[src/rtl/score_ram_pkg.sv]
// score_ram_pkg: shared types and constants for the score RAM responder.
package score_ram_pkg;
  typedef enum logic {CLEAR, SERVE} state_e;
  localparam logic RW_READ = 1'b0;
  localparam logic RW_WRITE = 1'b1;
  localparam int DEF_DEPTH = 16;
  localparam int DEF_DATA_W = 8;
endpackage

[src/rtl/score_ram_array.sv]
// score_ram_array: DEPTH x DATA_W register array, one write port, combinational read.
module score_ram_array #(
  parameter int DEPTH = 16,
  parameter int DATA_W = 8,
  localparam int IW = $clog2(DEPTH)
) (
  input  logic              clk,
  input  logic              we_i,
  input  logic [IW-1:0]     waddr_i,
  input  logic [DATA_W-1:0] wdata_i,
  input  logic [IW-1:0]     raddr_i,
  output logic [DATA_W-1:0] rdata_o
);
  logic [DATA_W-1:0] mem_q [DEPTH];
  always_ff @(posedge clk)
    if (we_i) mem_q[waddr_i] <= wdata_i;
  assign rdata_o = mem_q[raddr_i];
endmodule

[src/rtl/score_ram_responder.sv]
// score_ram_responder: self-clearing score memory serving one read/write per clock,
// optionally keeping only the highest value written to each entry.
module score_ram_responder import score_ram_pkg::*; #(
  parameter int DEPTH = DEF_DEPTH,
  parameter int DATA_W = DEF_DATA_W,
  parameter int ADDR_W = 8,
  parameter int KEEP_MAX = 1
) (
  input  logic              clk,
  input  logic              reset,
  input  logic [ADDR_W-1:0] address_in,
  input  logic              r_w,
  input  logic [DATA_W-1:0] data_in,
  output logic [DATA_W-1:0] data_out,
  output logic              ready,
  output logic              addr_err,
  output logic              updated
);
  localparam int IW = $clog2(DEPTH);
  state_e state_q, state_d;
  logic [IW-1:0] sweep_q, sweep_d, idx, waddr;
  logic [DATA_W-1:0] old_val, new_val, wdata, data_q, data_d;
  logic serve, in_range, wr, bigger, store, we, err_q, err_d, upd_q, upd_d;
  assign serve = state_q == SERVE;
  assign in_range = 32'(address_in) < 32'(DEPTH);
  assign idx = address_in[IW-1:0];
  score_ram_array #(.DEPTH(DEPTH), .DATA_W(DATA_W)) u_array (
    .clk(clk), .we_i(we), .waddr_i(waddr), .wdata_i(wdata),
    .raddr_i(idx), .rdata_o(old_val)
  );
  // The sweep owns the write port until SERVE; afterwards only accepted writes use it.
  always_comb begin
    bigger = data_in > old_val;
    store = (KEEP_MAX == 0) || bigger;
    wr = serve && in_range && r_w == RW_WRITE;
    new_val = store ? data_in : old_val;
    we = !serve || (wr && store);
    waddr = serve ? idx : sweep_q;
    wdata = serve ? data_in : '0;
    sweep_d = serve ? sweep_q : sweep_q + 1'b1;
    state_d = (!serve && sweep_q == IW'(DEPTH - 1)) ? SERVE : state_q;
    data_d = (!serve || !in_range) ? '0 : (r_w == RW_READ ? old_val : new_val);
    err_d = serve && !in_range;
    upd_d = wr && ((KEEP_MAX != 0) ? bigger : data_in != old_val);
  end
  always_ff @(posedge clk or negedge reset)
    if (!reset) begin
      state_q <= CLEAR;
      sweep_q <= '0;
      data_q <= '0;
      err_q <= 1'b0;
      upd_q <= 1'b0;
    end else begin
      state_q <= state_d;
      sweep_q <= sweep_d;
      data_q <= data_d;
      err_q <= err_d;
      upd_q <= upd_d;
    end
  assign data_out = data_q;
  assign ready = serve;
  assign addr_err = err_q;
  assign updated = upd_q;
endmodule

[config.mk]
export PLATFORM = ihp-sg13g2
export DESIGN_NAME = score_ram_responder
export DESIGN_NICKNAME = d
export VERILOG_FILES = /design/src/rtl/score_ram_pkg.sv /design/src/rtl/score_ram_array.sv /design/src/rtl/score_ram_responder.sv
export SDC_FILE = /design/constraint.sdc
export NUM_CORES = 1
export LEC_CHECK = 0
export ABC_AREA = 1
export BUFFER_PORTS_ARGS = -buffer_cell sg13g2_buf_1
export CAP_MARGIN = 10
export CORE_ASPECT_RATIO = 1.25
export CORE_MARGIN = 17
export CORE_UTILIZATION = 60
export DETAILED_ROUTE_END_ITERATION = 12
export HOLD_SLACK_MARGIN = 0.05
export PLACE_DENSITY = 0.88
export SLEW_MARGIN = 40
export SYNTH_ARGS = -nofsm -noshare
export SYNTH_HDL_FRONTEND = slang
export SYNTH_HIERARCHICAL = 1
export SYNTH_SLANG_ARGS = --single-unit
export TNS_END_PERCENT = 20
[constraint.sdc]
create_clock -name clk -period 4.2 [get_ports clk]
set_input_delay 0.84 -clock clk [delete_from_list [all_inputs] [get_ports clk]]
set_output_delay 0.84 -clock clk [all_outputs]
set_load 0.01 [all_outputs]
==> results of run 1 <==
-- per-stage QoR --
step,utilization,worst slack [ns]
after floorplan,-,1.34
after global placement,0.672,0.494
after detailed placement,0.672,0.427
after CTS,0.745,0.767
after global routing,0.745,0.388
final,0.745,0.698
-- cell type report --
cell class / count / share of cell area
sequential: 143 / 0.433
timing repair buffer: 107 / 0.0481
multi-input combinational: 628 / 0.330
tie: 128 / 0.0575
clock inverter: 15 / 0.00505
clock buffer: 49 / 0.0930
inverter: 94 / 0.0325
-- power breakdown --
group / switching [mW] / internal, mW
Clock: 0.492 / 1.14
Combinational: 0.130 / 0.0590
Sequential: 0.0114 / 1.89
Total: 0.633 / 3.09
-- worst max path at each step --
stage / startpoint / endpoint / slack [ns]
6_report: address_in[0] / u_array/mem_q[9][7] / 0.70
5_1_grt: address_in[2] / u_array/mem_q[9][7] / 0.39
4_1_cts: address_in[2] / u_array/mem_q[9][7] / 0.77
3_5_place_dp: address_in[2] / u_array/mem_q[9][7] / 0.43
3_3_place_gp: address_in[0] / u_array/mem_q[1][1] / 0.49
2_1_floorplan: address_in[0] / u_array/mem_q[9][5] / 1.34
-- state kept, by name, summed over array words and instances, names as in the netlist --
| register | cells |
|---|---|
| sweep_q | 4 |
| u_array/mem_q | 128 |
| ready | 1 |
| updated | 1 |
| addr_err | 1 |
| data_out | 8 |
-- worst max-delay path: stages --
cell	delay [ns]
buf_1	0.17
buf_1	0.23
buf_1	0.20
buf_1	0.18
nor2_1	0.06
nor2_1	0.07
nand2_1	0.06
nand3_1	0.06
nand3_1	0.12
nand2_1	0.11
inv_1	0.06
a221oi_1	0.14
nand2_1	0.07
inv_1	0.07
nand2_2	0.06
nand2_2	0.08
nand2_2	0.06
o21ai_1	0.21
nand3_1	0.26
nor2b_1	0.26
buf_1	0.22
nor2_1	0.07
a21oi_1	0.08
-- cells in the final DEF, fill, tap and decap left out --
cell type,n
nand2_1,242
dfrbpq_1,143
o21ai_1,129
tiehi,128
buf_1,106
inv_1,105
nand3_1,93
nand2b_1,54
buf_8,33
nor2_1,31
a21oi_1,24
nand2_2,19
buf_16,16
nor2b_1,10
nor2_2,7
xnor2_1,4
a21oi_2,3
xor2_1,2
nor3_1,2
inv_2,2
inv_4,2
nor3_2,2
a221oi_1,1
nor4_2,1
nor4_1,1
a21o_1,1
nand3b_1,1
and3_1,1
buf_2,1
-- logic make-up (layout without fill, tap and decap cells) --
group	Yosys count	count (layout)	synth area share
XOR/XNOR	6	6	0.00645
AND/OR/NAND/NOR	464	464	0.281
other	1	128	0.000538
AO/OA/AOI/OAI	158	158	0.108
flip-flops	143	143	0.519
buffers and inverters	147	265	0.0848
-- layer usage --
metal / GRT usage / wire (um) / vias up
Metal2: 0.290 / 13700 / 3050
Metal5: 0 / 47 / -
Metal1: - / - / 3395
Metal4: 0.00919 / 2780 / 11
Metal3: 0.154 / 10900 / 388
==> key figures, run 1 <==
Run status
  • Status: finished, violations left
  • Violated checks: fanout limit

Placement
  • Placed Cells: 1100
  • Last weighted congestion value of the routability-driven placer: 0.504
  • Placed Area: 14600 um2
  • IO buf count: 29
  • Hpwl dp: 18900 um

Global routing
  • Pin count of the biggest net entering global routing: 17
  • GRT overflow: 0
  • Vias in the first global route: 6475
  • First-pass GRT wire length: 42900 um
  • Global Route Usage Sum: 0.109
  • Antenna violations before repair: 0

Critical path
  • Worst flop-to-flop path startpoint: u_array/mem_q[10][6]
  • Worst Reg-to-Reg Cells: 19
  • Startpoint Class: primary input
  • CP max FO: 8
  • WP data required: 4.43 ns
  • Worst reg2reg setup slack: 1.67 ns
  • Reg2reg end: u_array/mem_q[9][7]
  • Critical Path End Type: flip-flop
  • WP data arrival: 3.74 ns
  • WS Path Type: in -> reg

Floorplanning
  • Ports: 30
  • Die X: 168 um
  • Row count: 43
  • DIE AREA: 33900 um2
  • Die Y: 202 um
  • Tap cells: 0
  • Total core area: 21700 um2
  • Initial Util: 0.622

Job
  • Max Cap Viol: 0

Pwr
  • VDD IR max: 0.00615 V
  • Power Dens Cells: 230 nW/um2
  • Total power: 3.72 mW
  • P_leak: 460 nW

Routing
  • DR vias: 6844
  • Drt drc: 0
  • Routed len/inst: 23.6 um
  • Initial drt markers: 549
  • Post-Route WL: 27400 um
  • Vias/cell: 5.88
  • Antenna viol nets, final: 0
  • DRT Pass-1 Iters: 4

STA
  • Highest Clock Rate: 286 MHz
  • Fin. Hold Viols: 0
  • Rel. slew slack: 0.863
  • Final worst-path cycle share: 0.834
  • RSZ-0062 raised after global routing: false
  • TNS Setup: 0 ns
  • Clock skew: 0.00830 ns
  • Minimum clock period: 3.50 ns
  • Max-fanout violation count: 1
  • Hold WS: 0.276 ns
  • Slew of the pin with the lowest slew margin: 0.344 ns
  • Endpoints failing setup: 0
  • Max-slew violation count: 0

Final layout
  • Synth-to-layout area growth: 19.8%
  • Final nets: 1170
  • Filler cells: 879
  • Fin cells: 1164
  • Finished Cell Area: 16200 um2
  • Footprint of the multi-input gates: 5340 um2
  • Seq. cell area: 7010 um2
  • Fraction of layout cells with a size suffix above 1: 0.0739
  • Inserted Diodes: 0

Logic synthesis
  • Cell variety after synth: 29
  • Dominant synthesized flop cell: dfrbpq_1
  • Post-Syn Area: 13500 um2
  • Cells after Synth: 919
  • Synth Register Bits: 143
  • Synth warn: 4
  • Post-synth top area share: 0.519
  • Count leader, synth: nand2_1
  • Top post-synthesis cells by count: 242 x nand2_1, 143 x dfrbpq_1, 129 x o21ai_1
  • Synth top area cells: dfrbpq_1 52%, nand2_1 13%, o21ai_1 8.7%
  • Leading area contributor after synthesis: dfrbpq_1
  • Avg Inst Size Synth: 14.7 um2
  • Sequential fraction of the synthesis area: 0.519

CTS
  • CTS clk-pin slew, worst paths: 0.02 ns
  • Root buf cell: buf_8
  • H-tree levels: 5
  • Gates resized, CTS repair: 0
  • CTS tree: built
  • Clock tree buffer depth: 3
  • Clock latency on the worst-skew pair: 0.37 ns
  • Setup bufs post-CTS: 0
  • Clk sinks: 143
  • Hold Buf Count CTS: 0
  • Num CTS Buffers: 49

Worst hold path
  • Hold Path Origin: sweep_q[1]
  • Worst Hold Class: reg -> reg
  • WHS Path Cells: 1
  • Hold Path End: sweep_q[1]
Power figures use the tool's default switching activity.
==> inputs of run 2 (changes only) <==
- CORE_UTILIZATION: 60 -> 55
- PLACE_DENSITY: 0.88 -> 0.85
- clock period: 4.2 -> 3.05 ns (I/O delays scaled with it)
==> run 2 against run 1 <==
  * The run still ends with fanout limit unresolved
  * Clock power up 37%
  * Final cell count grew 1.5%
  * Hold slack gained 0.010 ns
  * Cell area rose by 1.6%
  * Largest cell class unchanged
==> key figures, run 2 (synthesis results as in run 1) <==
Floorplanning
  • DIE AREA: 36400 um2
  • Total core area: 23800 um2
  • Tap cells: 0
  • Die Y: 209 um
  • Initial Util: 0.568
  • Die X: 174 um
  • Row count: 45
  • Ports: 30

Routing
  • Routed length on Metal3: 11000 um
  • Post-Route WL: 26900 um
  • DRT Pass-1 Iters: 5
  • Metal2 Wirelength: 13600 um
  • Vias/cell: 5.79
  • Routed len/inst: 22.8 um
  • DR vias: 6838
  • Drt drc: 0
  • Length of routed Metal4 wiring: 2310 um
  • Antenna viol nets, final: 0
  • Initial drt markers: 582

STA
  • Slew of the pin with the lowest slew margin: 0.318 ns
  • Max-slew violation count: 0
  • Rel. slew slack: 0.873
  • Max-fanout violation count: 1
  • Endpoints failing setup: 0
  • Highest Clock Rate: 362 MHz
  • Clock skew: 0.00650 ns
  • Minimum clock period: 2.76 ns
  • Final setup margin: 0.290 ns
  • TNS Setup: 0 ns
  • Final worst-path cycle share: 0.905
  • RSZ-0062 raised after global routing: false
  • Fin. Hold Viols: 0

Placement
  • Hpwl dp: 19700 um
  • IO buf count: 29
  • Placed Area: 14800 um2
  • Setup WS pre-CTS: 0.0478 ns
  • Last weighted congestion value of the routability-driven placer: 0.462

CTS
  • Gates resized, CTS repair: 0
  • Hold Buf Count CTS: 0
  • Num CTS Buffers: 49
  • CTS clk-pin slew, worst paths: 0.03 ns
  • Root buf cell: buf_8
  • Clk sinks: 143
  • Clock tree buffer depth: 3
  • Setup bufs post-CTS: 0
  • H-tree levels: 5
  • CTS tree: built
  • Clock latency on the worst-skew pair: 0.37 ns

Final layout
  • Inserted Diodes: 0
  • Max reg flops: 128
  • Footprint of the multi-input gates: 5340 um2
  • Filler cells: 1075
  • Seq. cell area: 7010 um2
  • Finished Cell Area: 16400 um2
  • Final nets: 1187
  • Synth-to-layout area growth: 21.7%
  • Fraction of layout cells with a size suffix above 1: 0.0999
  • Commonest non-fill, non-tap cell in the layout: nand2_1
  • Reg with most FFs: u_array/mem_q
  • Most frequent cells in the layout: 242 x nand2_1, 143 x dfrbpq_1, 129 x o21ai_1, 128 x tiehi, 105 x inv_1

Critical path
  • CP max FO: 8
  • Critical Path End Type: flip-flop
  • Startpoint Class: primary input
  • WP data arrival: 2.99 ns
  • WS Path Type: in -> reg
  • WP data required: 3.28 ns

Pwr
  • Total power: 5.13 mW
  • P_leak: 571 nW
  • VDD IR max: 0.0158 V
  • Power Dens Cells: 312 nW/um2

Global routing
  • First-pass GRT wire length: 42100 um
  • GRT overflow: 0
  • Pin count of the biggest net entering global routing: 17
  • Global Route Usage Sum: 0.0992
  • Antenna violations before repair: 0
  • Vias in the first global route: 6495

Job
  • Max Cap Viol: 0

Worst hold path
  • Worst Hold Class: reg -> reg

Run status
  • Violated checks: fanout limit
  • Status: finished, violations left
## run 2: worst paths after layout
kind | end | slack (ns) | start | depth (start not counted)
min | sweep_q[0] | 0.29 | sweep_q[0] | 1
max | u_array/mem_q[0][4] | 0.29 | address_in[2] | 26
max reg2reg | u_array/mem_q[0][4] | 0.76 | u_array/mem_q[15][3] | 23
min in group asynchronous | addr_err | 0.58 | reset | 1
max in group asynchronous | data_out[6] | 2.20 | reset | 2
min reg2reg | sweep_q[0] | 0.29 | sweep_q[0] | 1
## run 2: metrics by stage
step / std cells / hold slack [ns] / utilization
3_5_place_dp: 1117 / 0.278 / 0.625
4_1_cts: 1181 / 0.286 / 0.691
3_3_place_gp: 1117 / 0.270 / 0.625
2_1_floorplan: 1046 / 0.260 / -
6_report: 1181 / 0.287 / 0.691
5_1_grt: 1181 / 0.302 / 0.691
## run 2: power breakdown
part,switching [mW],internal (mW)
combinational,0.176,0.0893
sequential,0.0156,2.60
clock,0.676,1.57
## run 2: area by class of cell
type                            count  area share
Clock buffer                       49      0.0916
Clock inverter                     15     0.00497
Inverter                           94      0.0320
Multi-Input combinational cell    628       0.325
Sequential cell                   143       0.426
Tie cell                          128      0.0565
Timing Repair Buffer              124      0.0632
## run 2: worst max-delay path, stage by stage
cell,delay (ns)
buf_1,0.10
buf_2,0.17
buf_2,0.16
nand2_1,0.09
o21ai_1,0.06
nand2_1,0.07
nand3_1,0.05
nand3_1,0.11
nand2_1,0.11
xor2_1,0.09
nor2_2,0.09
nand2_1,0.06
nand2_1,0.04
nand2_1,0.04
nand2_1,0.04
nand2_2,0.05
nand2_2,0.04
nand2_2,0.05
o21ai_1,0.13
buf_1,0.14
inv_4,0.04
nor3_2,0.20
nand2_2,0.16
buf_1,0.15
nand2_1,0.07
o21ai_1,0.06
## run 2: per-layer routing
| metal | vias to the layer above | share of wire | track usage |
|---|---|---|---|
| Metal2 | 3071 | 0.50 | 0.264 |
| Metal5 | - | 0.0020 | 0 |
| Metal1 | 3431 | - | - |
| Metal4 | 9 | 0.086 | 0.00405 |
| Metal3 | 327 | 0.41 | 0.143 |
==> inputs of run 3 (changes only) <==
- CORE_UTILIZATION: 55 -> 56
- SYNTH_HIERARCHICAL: 1 -> not set
==> run 3 against run 2 <==
  * The flow still finishes with violations (fanout limit)
  * Die area up 11%
  * Largest cell class unchanged
  * Sequential cell count did not move
  * Register-to-register slack gained 0.08 ns
  * Non-clock buffer count increased by 61
  * Highest routed layer unchanged
  * Synthesized area grew 15%
  * Final cell count grew 10%
  * Critical endpoint is now u_array.mem_q[2][3]
  * Cell area rose by 10%
  * Sequential power about the same
  * Via count increased by 19%
==> key figures, run 3 <==
Global routing
  • First-pass GRT wire length: 51100 um
  • Global Route Usage Sum: 0.109
  • Antenna violations before repair: 0
  • Pin count of the biggest net entering global routing: 17
  • Vias in the first global route: 7797
  • GRT overflow: 0

Critical path
  • Startpoint Class: primary input
  • Slowest Stage Delay on Critical Path: 0.22 ns
  • CP cell instances: buf_1, buf_1, buf_1, a21oi_1, o21ai_1, nand3b_1, nand3_1, a21oi_1, nor2_2, nor2b_2, nand2_2, nand2_2, nand3_1, a21oi_1, buf_1, buf_1, nand4_1, nand2_2
  • Critical Path End Type: flip-flop
  • CP dominant cell by count: buf_1
  • CP max FO: 8
  • Critical path launch point: address_in[2]
  • Worst flop-to-flop path startpoint: u_array.mem_q[15][2]
  • WS Path Type: in -> reg
  • Crit-path slowest cell: buf_1
  • WP data required: 3.30 ns
  • WP data arrival: 2.97 ns

CTS
  • CTS tree: built
  • Root buf cell: buf_8
  • Gates resized, CTS repair: 0
  • Clock tree buffer depth: 3
  • Num CTS Buffers: 49
  • CTS clk-pin slew, worst paths: 0.03 ns
  • Clock latency on the worst-skew pair: 0.37 ns
  • Clk sinks: 143
  • H-tree levels: 5
  • Setup bufs post-CTS: 0
  • Hold Buf Count CTS: 0

STA
  • Clock skew: 0.00817 ns
  • Endpoints failing setup: 0
  • Max-slew violation count: 0
  • Highest Clock Rate: 368 MHz
  • Final worst-path cycle share: 0.892
  • TNS Setup: 0 ns
  • Max-fanout violation count: 1
  • Rel. slew slack: 0.828
  • Minimum clock period: 2.72 ns
  • Slew of the pin with the lowest slew margin: 0.430 ns
  • Fin. Hold Viols: 0
  • RSZ-0062 raised after global routing: false

Placement
  • Placed Cells: 1239
  • IO buf count: 29
  • Hpwl dp: 23500 um
  • Last weighted congestion value of the routability-driven placer: 0.475

Run status
  • Violated checks: fanout limit
  • Status: finished, violations left

Logic synthesis
  • Cells after Synth: 1027
  • Cell variety after synth: 28
  • Post-synth top area share: 0.450
  • Dominant synthesized flop cell: dfrbpq_1
  • Synth top area cells: dfrbpq_1 45%, nand2_2 12%, nand2_1 10%
  • Count leader, synth: nand2_1
  • Leading area contributor after synthesis: dfrbpq_1
  • Synth warn: 1
  • Post-Syn Area: 15600 um2
  • Sequential fraction of the synthesis area: 0.450
  • Synth Register Bits: 143
  • Avg Inst Size Synth: 15.1 um2
  • Top post-synthesis cells by count: 223 x nand2_1, 167 x nand2_2, 144 x nand4_1

Routing
  • Initial drt markers: 684
  • Drt drc: 0
  • DR vias: 8161
  • Post-Route WL: 32300 um
  • DRT Pass-1 Iters: 5
  • Vias/cell: 6.26
  • Routed len/inst: 24.8 um
  • Antenna viol nets, final: 0

Final layout
  • Fraction of layout cells with a size suffix above 1: 0.186
  • Max reg flops: 128
  • Commonest non-fill, non-tap cell in the layout: nand2_1
  • Footprint of the multi-input gates: 6930 um2
  • Fin cells: 1303
  • Synth-to-layout area growth: 16.4%
  • Final nets: 1309
  • Filler cells: 1270
  • Seq. cell area: 7010 um2
  • Most frequent cells in the layout: 223 x nand2_1, 167 x nand2_2, 164 x buf_1, 144 x nand4_1, 143 x dfrbpq_1
  • Reg with most FFs: u_array.mem_q
  • Inserted Diodes: 0

Floorplanning
  • Initial Util: 0.578
  • Row count: 48
  • DIE AREA: 40300 um2
  • Die Y: 220 um
  • Total core area: 26900 um2
  • Ports: 30
  • Die X: 183 um
  • Tap cells: 0

Pwr
  • P_leak: 670 nW
  • VDD IR max: 0.00860 V
  • Power Dens Cells: 285 nW/um2
  • Total power: 5.16 mW

Worst hold path
  • Hold Path Origin: ready
  • Worst Hold Class: reg -> reg

Job
  • Max Cap Viol: 0
[run 3: cell count changes after synthesis, moves of 20 or more]
cell | before | now
nand2_2 | 19 | 167
nand4_1 | 0 | 144
o21ai_1 | 129 | 12
inv_1 | 90 | 37
nand2b_1 | 54 | 18
buf_1 | 15 | 42
buf_8 | 5 | 25
[run 3: cells by family after synthesis]
kind of cell / count (synthesis) / synth area share
other: 1 / 0.000467
AOI/OAI and AO/OA: 36 / 0.0212
and+or+nand+nor: 701 / 0.419
DFF: 143 / 0.450
xor gates and xnor gates: 5 / 0.00467
buffers and inverters: 141 / 0.104
[run 3: final cells by class]
cell class                 count  area share
clock buffer                  49      0.0831
clock inverter                15     0.00451
inverter                      41      0.0131
multi-input combinational    742       0.383
sequential                   143       0.387
tie                          128      0.0513
timing repair buffer         185      0.0782
[run 3: per-stage QoR]
step	util	setup WS, ns	area (um2)	hold slack (ns)
floorplan	-	0.834	16500	0.258
global placement	0.614	0.132	16500	0.268
detailed placement	0.614	0.0722	16500	0.278
CTS	0.673	0.357	18100	0.286
global route	0.673	0.0650	18100	0.298
finish	0.673	0.330	18100	0.285
[run 3: power by group]
part	total (mW)	internal, mW	switching (mW)
combinational	0.295	0.0910	0.204
sequential	2.61	2.59	0.0159
clock	2.25	1.57	0.684
total	5.16	4.25	0.903
[run 3: worst max-delay path, delay by kind of cell]
kind | cells | cell delay [ns]
compound gates | 4 | 0.37
buf+inv | 5 | 0.94
simple gates | 9 | 1.03
[run 3: path summary, 6_finish.rpt]
path | cells after the start | end | slack, ns
min in group asynchronous | 1 | sweep_q[1] | 0.57
worst min-delay path | 1 | ready | 0.29
worst max-delay path | 18 | u_array.mem_q[2][3] | 0.33
worst max register to register | 18 | u_array.mem_q[2][3] | 0.84
worst min register to register | 1 | ready | 0.29
max in group asynchronous | 2 | data_out[0] | 2.22
[run 3: routing by layer]
| metal | global-route usage | wire [um] |
|---|---|---|
| Metal5 | 0 | 49 |
| Metal3 | 0.154 | 13200 |
| Metal2 | 0.286 | 15200 |
| Metal4 | 0.0135 | 3880 |
